**config.mk**
```make
export PLATFORM = ihp-sg13g2
export DESIGN_NAME = fetch_sequencer
export DESIGN_NICKNAME = d
export VERILOG_FILES = /design/src/rtl/fetch_pkg.sv /design/src/rtl/fetch_target_calc.sv /design/src/rtl/fetch_sequencer.sv
export SDC_FILE = /design/constraint.sdc
export NUM_CORES = 1
export LEC_CHECK = 0
export BUFFER_PORTS_ARGS = -buffer_cell sg13g2_buf_2
export CAP_MARGIN = 40
export CORE_AREA = 20 20 237 240
export CTS_BUF_LIST = sg13g2_buf_16
export CTS_CLUSTER_DIAMETER = 100
export DETAILED_ROUTE_END_ITERATION = 7
export DIE_AREA = 0 0 257 260
export HOLD_SLACK_MARGIN = 0.02
export PLACE_DENSITY = 0.64
export SLEW_MARGIN = 15
export SYNTH_ARGS = -nofsm -noshare
export SYNTH_HDL_FRONTEND = slang
export SYNTH_SLANG_ARGS = --single-unit
export TNS_END_PERCENT = 100
```
**constraint.sdc**
```tcl
create_clock -name clk -period 3.34 [get_ports clk]
set_input_delay 0.334 -clock clk [delete_from_list [all_inputs] [get_ports clk]]
set_output_delay 0.334 -clock clk [all_outputs]
set_load 0.05 [all_outputs]
```
**src/rtl/fetch_pkg.sv**
```systemverilog
// Shared definitions for the instruction fetch sequencer.
//   - fetch_state_e : sequencer states
//   - FETCH_AW / FETCH_RESET_PC / FETCH_JW : parameter defaults
//   - NOP           : value held in the instruction register after reset
//   - sat_inc       : saturating 32-bit increment (performance counters)
package fetch_pkg;

    localparam int          FETCH_AW       = 32;
    localparam logic [31:0] FETCH_RESET_PC = 32'h0;
    localparam int          FETCH_JW       = 26;
    localparam logic [31:0] NOP            = 32'h0;

    typedef enum logic [1:0] {
        FETCH  = 2'd0,
        SQUASH = 2'd1,
        HOLD   = 2'd2,
        HALTED = 2'd3
    } fetch_state_e;

    function automatic logic [31:0] sat_inc(input logic [31:0] v, input logic en);
        return (en && (v != '1)) ? v + 32'd1 : v;
    endfunction

endpackage

```
**src/rtl/fetch_target_calc.sv**
```systemverilog
// Combinational redirect target computation.
//   br_valid_i/br_pc_i/br_offset_i : taken branch, target = br_pc + 1 + sext(offset)
//   j_valid_i/j_target_i           : jump, target = {pc_i[AW-1:JW], j_target}
//   pc_i                           : current PC register (jump region)
//   redir_o                        : any redirect this cycle
//   target_o                       : selected target, branch has priority
module fetch_target_calc #(
    parameter int AW = 32,
    parameter int JW = 26
) (
    input  logic          br_valid_i,
    input  logic [AW-1:0] br_pc_i,
    input  logic [15:0]   br_offset_i,
    input  logic          j_valid_i,
    input  logic [JW-1:0] j_target_i,
    input  logic [AW-1:0] pc_i,
    output logic          redir_o,
    output logic [AW-1:0] target_o
);

    logic [AW-1:0] br_tgt;
    logic [AW-1:0] j_tgt;

    assign br_tgt = br_pc_i + AW'(1) + {{(AW-16){br_offset_i[15]}}, br_offset_i};
    // Masking keeps the upper PC region and splices in the jump field.
    assign j_tgt  = (pc_i & {{(AW-JW){1'b1}}, {JW{1'b0}}}) | {{(AW-JW){1'b0}}, j_target_i};

    assign redir_o  = br_valid_i | j_valid_i;
    assign target_o = br_valid_i ? br_tgt : j_tgt;

endmodule

```
**src/rtl/fetch_sequencer.sv**
```systemverilog
// Instruction fetch sequencer: owns the word-addressed PC, issues req/ack
// reads to instruction memory, hands instructions to decode via valid/ready
// and applies branch/jump redirects (also while a read is outstanding).
// Ports:
//   clk, reset              : clock, synchronous active-high reset
//   imem_req/addr/ack/rdata : instruction memory read interface
//   instr_valid/instr/instr_pc/instr_ready : decode handshake
//   br_valid/br_pc/br_offset, j_valid/j_target : redirects
//   halt / halted           : stop issuing fetches / idle indication
// Optional: `define FETCH_PERF_EN adds perf_fetched, perf_stall,
// perf_redirects saturating 32-bit counters.
module fetch_sequencer
    import fetch_pkg::*;
#(
    parameter int          AW       = FETCH_AW,
    parameter logic [AW-1:0] RESET_PC = AW'(FETCH_RESET_PC),
    parameter int          JW       = FETCH_JW
) (
    input  logic          clk,
    input  logic          reset,
    output logic          imem_req,
    output logic [AW-1:0] imem_addr,
    input  logic          imem_ack,
    input  logic [31:0]   imem_rdata,
    output logic          instr_valid,
    output logic [31:0]   instr,
    output logic [AW-1:0] instr_pc,
    input  logic          instr_ready,
    input  logic          br_valid,
    input  logic [AW-1:0] br_pc,
    input  logic [15:0]   br_offset,
    input  logic          j_valid,
    input  logic [JW-1:0] j_target,
    input  logic          halt,
`ifdef FETCH_PERF_EN
    output logic [31:0]   perf_fetched,
    output logic [31:0]   perf_stall,
    output logic [31:0]   perf_redirects,
`endif
    output logic          halted
);

    fetch_state_e  state_q, state_d;
    logic [AW-1:0] pc_q, pc_d;
    logic [AW-1:0] pend_q, pend_d;
    logic          gap_q, gap_d;   // suppresses the request for one cycle
    logic [31:0]   instr_q, instr_d;
    logic [AW-1:0] instr_pc_q, instr_pc_d;

    logic          redir;
    logic [AW-1:0] redir_tgt;
    logic          ack_ok;
    logic          xfer;

    fetch_target_calc #(.AW(AW), .JW(JW)) u_tgt (
        .br_valid_i  (br_valid),
        .br_pc_i     (br_pc),
        .br_offset_i (br_offset),
        .j_valid_i   (j_valid),
        .j_target_i  (j_target),
        .pc_i        (pc_q),
        .redir_o     (redir),
        .target_o    (redir_tgt)
    );

    assign imem_req    = !reset && (((state_q == FETCH) && !gap_q) || (state_q == SQUASH));
    assign imem_addr   = pc_q;
    assign ack_ok      = imem_req && imem_ack;
    assign instr_valid = (state_q == HOLD);
    assign instr       = instr_q;
    assign instr_pc    = instr_pc_q;
    assign halted      = (state_q == HALTED);
    assign xfer        = instr_valid && instr_ready;

    always_comb begin
        state_d    = state_q;
        pc_d       = pc_q;
        pend_d     = pend_q;
        gap_d      = 1'b0;
        instr_d    = instr_q;
        instr_pc_d = instr_pc_q;
        unique case (state_q)
            FETCH: begin
                if (redir) begin
                    if (!imem_req) begin
                        pc_d = redir_tgt;            // nothing outstanding
                    end else if (ack_ok) begin
                        pc_d  = redir_tgt;           // drop data, idle one cycle
                        gap_d = 1'b1;
                    end else begin
                        pend_d  = redir_tgt;         // keep old address until ack
                        state_d = SQUASH;
                    end
                end else if (ack_ok) begin
                    instr_d    = imem_rdata;
                    instr_pc_d = pc_q;
                    pc_d       = pc_q + AW'(1);
                    state_d    = HOLD;
                end
            end
            SQUASH: begin
                if (redir) pend_d = redir_tgt;
                if (ack_ok) begin
                    pc_d    = redir ? redir_tgt : pend_q;
                    state_d = FETCH;
                end
            end
            HOLD: begin
                if (redir) pc_d = redir_tgt;
                if (xfer)       state_d = halt ? HALTED : FETCH;
                else if (redir) state_d = FETCH;
            end
            HALTED: begin
                if (redir) pc_d = redir_tgt;
                if (!halt) state_d = FETCH;
            end
            default: state_d = FETCH;
        endcase
    end

    always_ff @(posedge clk) begin
        if (reset) begin
            state_q    <= FETCH;
            pc_q       <= RESET_PC;
            pend_q     <= '0;
            gap_q      <= 1'b1;
            instr_q    <= NOP;
            instr_pc_q <= '0;
        end else begin
            state_q    <= state_d;
            pc_q       <= pc_d;
            pend_q     <= pend_d;
            gap_q      <= gap_d;
            instr_q    <= instr_d;
            instr_pc_q <= instr_pc_d;
        end
    end

`ifdef FETCH_PERF_EN
    logic [31:0] perf_fetched_q, perf_stall_q, perf_redirects_q;

    always_ff @(posedge clk) begin
        if (reset) begin
            perf_fetched_q   <= '0;
            perf_stall_q     <= '0;
            perf_redirects_q <= '0;
        end else begin
            perf_fetched_q   <= sat_inc(perf_fetched_q, xfer);
            perf_stall_q     <= sat_inc(perf_stall_q,
                                        ((state_q == FETCH) || (state_q == SQUASH)) && !ack_ok);
            perf_redirects_q <= sat_inc(perf_redirects_q, redir);
        end
    end

    assign perf_fetched   = perf_fetched_q;
    assign perf_stall     = perf_stall_q;
    assign perf_redirects = perf_redirects_q;
`endif

endmodule

```
==> flow_metrics.tcl, run 1 <==
set metrics [dict create \
    synthesis.area_um2 16200 \
    grt_usage_pct 8.65 \
    antenna_found_initial 0 \
    metal3_length_mm 21.0 \
    cts_resized 0 \
    grt_max_degree 17 \
    gp_congestion 0.546 \
    peakVddDrop_v 0.00741 \
    drt_iter0_markers 546 \
    min_path_cells 3 \
    critPathArrivalTime_ps 2540 \
    rsz0062_at_grt "no" \
    cp-end-kind "flop" \
    fmax_ghz 0.420 \
    metal2_length_mm 22.0 \
    drv_slew 0 \
    critical_path.cell_chain "nand4_1, nor4_2, nand4_1, nor4_2, nor3_1, a221oi_1, nand3_1, a21oi_1, nor4_1" \
    setup_violations 0 \
    tightest_slew_ps 466 \
    worstPathMaxFanout 7 \
    layout-drive-gt1-share_pct 16.7 \
    grt_pass1_wl_mm 66.9 \
    preCtsSetupSlack_ps 946 \
    hp-start "imem_rdata[18]" \
    finalHoldViolCount 0 \
    die_area_um2 66800 \
    cts_inserted_buffers 49 \
    hold_path_end "instr[18]" \
    nWellTaps 0 \
    min_period_ps 2380 \
    cts.clk_slew.worst_paths_ps 20 \
    drv_fanout 1 \
    die_h_um 260 \
    core.rowCount 57 \
    fin_tns_setup_ps 0 \
    insertion_delay_ps 290 \
    clockPowerShare_pct 48.1 \
    synth_area_leaders "dfrbpq_1 (40%), nand2_1 (9.6%), a21oi_1 (9.4%)" \
    synth_top_cell_by_area "dfrbpq_1" \
    postCtsSetupRepairBufs 0 \
    drt_first_pass_iters 5 \
    violations "max-fanout violations" \
    yosys_warnings 1 \
    dp_hpwl_mm 36.5 \
    core_area_um2 46600 \
    start_util_pct 34.8 \
    max_cap_violations 0 \
    cts-hold-fix-buffers 0 \
    finalWirelength_mm 44.6 \
    holdWs_ps 217 \
    cts_max_path_buffers 3 \
    finClkSkew_ps 7.33 \
    seqPwrFrac_pct 39.7 \
    ys_seq_area_share_pct 39.6 \
    hp-class "primary input to flop" \
    avgViaCountPerCell 6.06 \
    overflow 0 \
    synth_cell_type_count 32 \
    syn_area_per_cell_um2 13.5 \
    yosysTopAreaCellShare_pct 39.6 \
    diodes 0 \
    area_growth_pct 30.8 \
    slowest_stage "nand4_1" \
    cts_tree "done" \
    maxSlewHeadroom_pct 81.4 \
    start_kind "flop" \
    fin_ws_ps 957 \
    chipWidth_um 257 \
    grt_pass1_vias 9640 \
    drc 0 \
    switchingPower_uw 1260 \
    wl_metal4_mm 1.53 \
    status "complete, but fails checks" \
    power.density_nw_per_um2 277 \
    cp.required_ps 3500 \
    netlist_instances 1200 \
    final_area_um2 21200 \
    synth-seq-cells 131 \
    post_dp_cell_area_um2 19000 \
    p_sw_share_pct 21.4 \
    min_period_over_period_pct 71.3 \
    combPwrFrac_pct 12.2 \
    p_int_uw 4620 \
    p_leak_uw 1.70 \
    io_buffer_count 211 \
    routedWlPerCell_um 28.1 \
    cpPeakStageDelay_ps 470 \
    r2r-start "imem_addr[5]" \
    ctsRootBufferMaster "buf_16" \
    reg2reg_depth 9 \
    cts_htree_levels 5 \
    rr_endpoint "imem_addr[28]" \
    path_class "flop to flop" \
    final_antenna_net_count 0 \
    cts.sinks 131 \
    r2r_slack_ps 960 \
    ioPinCount 212 \
    via_count 9626 \
    nets 1701 \
]
[area by class of cell]
class                   count  area, um^2
inverters                  28         152
multi-input cells         929        8760
clock buffers              49        2220
clock inverters             3        16.3
repair buffers            318        2690
flip-flops and latches    131        6420
tie cells                 131         951
fillers                  2903       25400
[kinds of logic after synthesis]
group                  count (synthesis)  share of synthesized area, %
flip-flops                           131                          39.6
other                                  1                        0.0447
XOR/XNOR                              43                          3.85
AO/OA/AOI/OAI                        323                          19.3
multiplexers                          18                          2.01
AND/OR/NAND/NOR                      545                          28.8
buffers and inverters                139                          6.38
[how the worst max path moves through the flow]
| stage | start | endpoint | cells past startpoint |
|---|---|---|---|
| final | imem_addr[5] | imem_addr[28] | 9 |
| after global routing | imem_addr[4] | imem_addr[28] | 9 |
| after CTS | imem_addr[0] | imem_addr[28] | 9 |
| after detailed placement | br_pc[10] | pend_q[21] | 11 |
| after global placement | br_pc[10] | pend_q[21] | 11 |
| after floorplan | imem_addr[5] | imem_addr[31] | 10 |
[flip-flops by register name, summed over array words and instances, names as in the netlist]
register and flops:
imem_addr 32, instr 32, instr_pc 32, pend_q 32
state_q 2, gap_q 1
[cells in the mapped netlist (all sizes together)]
library cell  instances
tiehi                 1
nor2b                16
nand3                51
xnor2                28
dfrbpq              131
o21ai               105
inv                  28
nor3                 32
or2                  15
and2                 26
and4                 11
xor2                 15
and3                 14
nand4                19
buf                 111
or3                  10
mux2                 18
nand3b                6
a22oi                12
nand2b               16
or4                   1
nor4                 22
a21oi               168
nor2                 92
a21o                 15
a221oi               23
nand2               214
[per-layer routing]
metal	track usage [%]	vias to the layer above	part of all wire, %
Metal1	-	4893	-
Metal2	20.4	4442	49
Metal3	14.6	288	47
Metal4	0.103	3	3.4
Metal5	0	-	0.074
[critical path: cells and delay by family, from the launching register on]
kind / cells / cell delay [ps]
AO/OA/AOI/OAI: 2 / 270
flip-flops: 1 / 250
AND/OR/NAND/NOR: 7 / 1740
[through the flow]
step           cells  util, %  power [uW]
2_1_floorplan   1330        -        2800
3_3_place_gp    1537     40.7        3060
3_5_place_dp    1537     40.7        3060
4_1_cts         1589     45.5        5900
5_1_grt         1589     45.5        6070
6_report        1589     45.5        5890
[power groups by stage]
stage | combinational (uW) | clock (uW) | sequential (uW)
floorplan | 403 | 0 | 2400
global placement | 705 | 0 | 2350
detailed placement | 709 | 0 | 2350
CTS | 715 | 2850 | 2340
global route | 788 | 2930 | 2350
finish | 718 | 2830 | 2340
[placed cells by master (no fill, tap or decap), types with 23 or more instances in the layout]
cell and n:
a21oi_1 168, a221oi_1 23, and2_1 26, buf_1 106
buf_16 49, buf_2 212, dfrbpq_1 131, inv_1 31
nand2_1 214, nand3_1 51, nor2_1 92, nor3_1 31
o21ai_1 105, tiehi 131, xnor2_1 28
No activity file was read; power rests on OpenSTA's default activity.
==> inputs of run 2 (changes only) <==
==> constraint.sdc (replaced) <==
create_clock -name clk -period 2.2 [get_ports clk]
set_input_delay 0.22 -clock clk [delete_from_list [all_inputs] [get_ports clk]]
set_output_delay 0.22 -clock clk [all_outputs]
set_load 0.05 [all_outputs]
==> run 2 against run 1 <==
Against the previous run: the run still ends with max-fanout violations unresolved; fmax rose by 24%; clock power rose by 52%; hold slack got worse by 120 ps; first-iteration DRC count rose by 5.5%; sequential power rose by 51%; non-clock buffer count rose by 29; sequential share of layout area fell by 0.40 points; routed wire length rose by 2.7%.
==> flow_metrics.tcl, run 2 (synthesis gave the netlist of run 1 again) <==
set metrics [dict create \
    fillerInstances 2916 \
    chipWidth_um 257 \
    maxSlewHeadroom_pct 81.5 \
    insertion_delay_ps 300 \
    stdcell_count 1618 \
    start_util_pct 34.8 \
    finClkSkew_ps 19.5 \
    nets 1730 \
    grtUsagemetal3_pct 14.8 \
    grt_use_metal4_pct 0.0961 \
    fin_tns_setup_ps 0 \
    drt_first_pass_iters 4 \
    total_power_uw 8980 \
    overflow 0 \
    finalWirelength_mm 45.8 \
    layout-drive-gt1-share_pct 17.0 \
    core.rowCount 57 \
    dp_hpwl_mm 37.1 \
    path_class "flop to flop" \
    cts_htree_levels 5 \
    setup_violations 0 \
    cts_tree "done" \
    cts.sinks 131 \
    status "complete, but fails checks" \
    holdWs_ps 97.4 \
    cpPeakStageDelay_ps 250 \
    cp.required_ps 2360 \
    cts_max_path_buffers 3 \
    grt_pass1_wl_mm 66.9 \
    cts.clk_slew.worst_paths_ps 20 \
    area_growth_pct 32.6 \
    drc 0 \
    register_area_um2 6420 \
    min_period_ps 1920 \
    drt_iter0_markers 576 \
    peakVddDrop_v 0.00900 \
    avgViaCountPerCell 5.92 \
    tightest_slew_ps 463 \
    start_kind "flop" \
    max_cap_violations 0 \
    p_leak_uw 1.68 \
    min_period_over_period_pct 87.2 \
    final_common_cell "buf_2" \
    die_h_um 260 \
    use_metal2_pct 20.4 \
    ioPinCount 212 \
    io_buffer_count 211 \
    hp-class "primary input to flop" \
    worstPathMaxFanout 6 \
    power.density_nw_per_um2 417 \
    multi_input_area_um2 8760 \
    fmax_ghz 0.521 \
    via_count 9581 \
    violations "max-fanout violations" \
    diodes 0 \
    layout_common_cells "buf_2 (218), nand2_1 (214), a21oi_1 (168)" \
    nWellTaps 0 \
    ctsRootBufferMaster "buf_16" \
    die_area_um2 66800 \
    cts_inserted_buffers 49 \
    gp_congestion 0.545 \
    final_antenna_net_count 0 \
    core_area_um2 46600 \
    grt_usage_pct 8.70 \
    finalHoldViolCount 0 \
    grt_pass1_vias 9432 \
    grt_max_degree 17 \
    critical_path.cell_chain "nand4_1, nor4_2, nand4_1, buf_4, nor4_2, nor3_1, a221oi_1, nand3_1, a21oi_1, nor4_1" \
    drv_slew 0 \
    critPathArrivalTime_ps 2070 \
    grt-busiest-layer "Metal2" \
    antenna_found_initial 0 \
    cts_resized 0 \
    routedWlPerCell_um 28.3 \
    drv_fanout 1 \
    rsz0062_at_grt "no" \
    placed_cells 1563 \
    slowest_stage "dfrbpq_1" \
    cp-end-kind "flop" \
]
run 2: cell count changes in the layout (fill, tap and decap cells not counted), sizes merged:
cell and delta:
dlygate4sd3 +2, buf +27
run 2: repair_timing:
action / in CTS / in global routing
endpoints found under the hold margin: 0 / 2
setup buffers: 0 / 1
setup endpoints to repair: 0 / 1
hold buffers: 0 / 2
run 2: layout make-up:
cell class                      count  share of cell area, %
Timing Repair Buffer              347                   13.9
Sequential cell                   131                   29.9
Tie cell                          131                   4.42
Clock buffer                       49                   10.3
Inverter                           28                  0.709
Multi-Input combinational cell    929                   40.7
Clock inverter                      3                 0.0760
run 2: metrics by stage:
step / instance area, um^2 / util, % / worst slack [ps]
finish: 21500 / 46.1 / 282
global route: 21500 / 46.1 / 64.3
CTS: 21500 / 46.0 / 177
detailed placement: 19200 / 41.2 / 123
global placement: 19200 / 41.2 / 200
floorplan: 17200 / - / 310
run 2: path summary, 6_finish.rpt:
kind	startpoint	to	slack (ps)	depth (start not counted)
setup / recovery	imem_addr[9]	imem_addr[28]	280	10
hold / removal	imem_rdata[26]	instr[26]	100	3
setup reg to reg	imem_addr[9]	imem_addr[28]	280	10
hold reg to reg	instr_pc[19]	instr_pc[19]	290	2
run 2: where the power goes:
part           internal, uW  switching (uW)  total (uW)
clock                  3220            1080        4310
sequential             3430             103        3530
combinational           384             752        1140
run 2: metal layers:
layer	vias up	wire (um)
Metal1	4954	-
Metal2	4422	22900
Metal3	205	21600
Metal4	0	1260
Metal5	-	0
run 2: critical path: cells and delay by family, from the launching register on:
| kind | cells | cell delay, ps |
|---|---|---|
| compound gates | 2 | 330 |
| buf+inv | 1 | 120 |
| simple gates | 7 | 1090 |
| flops | 1 | 250 |
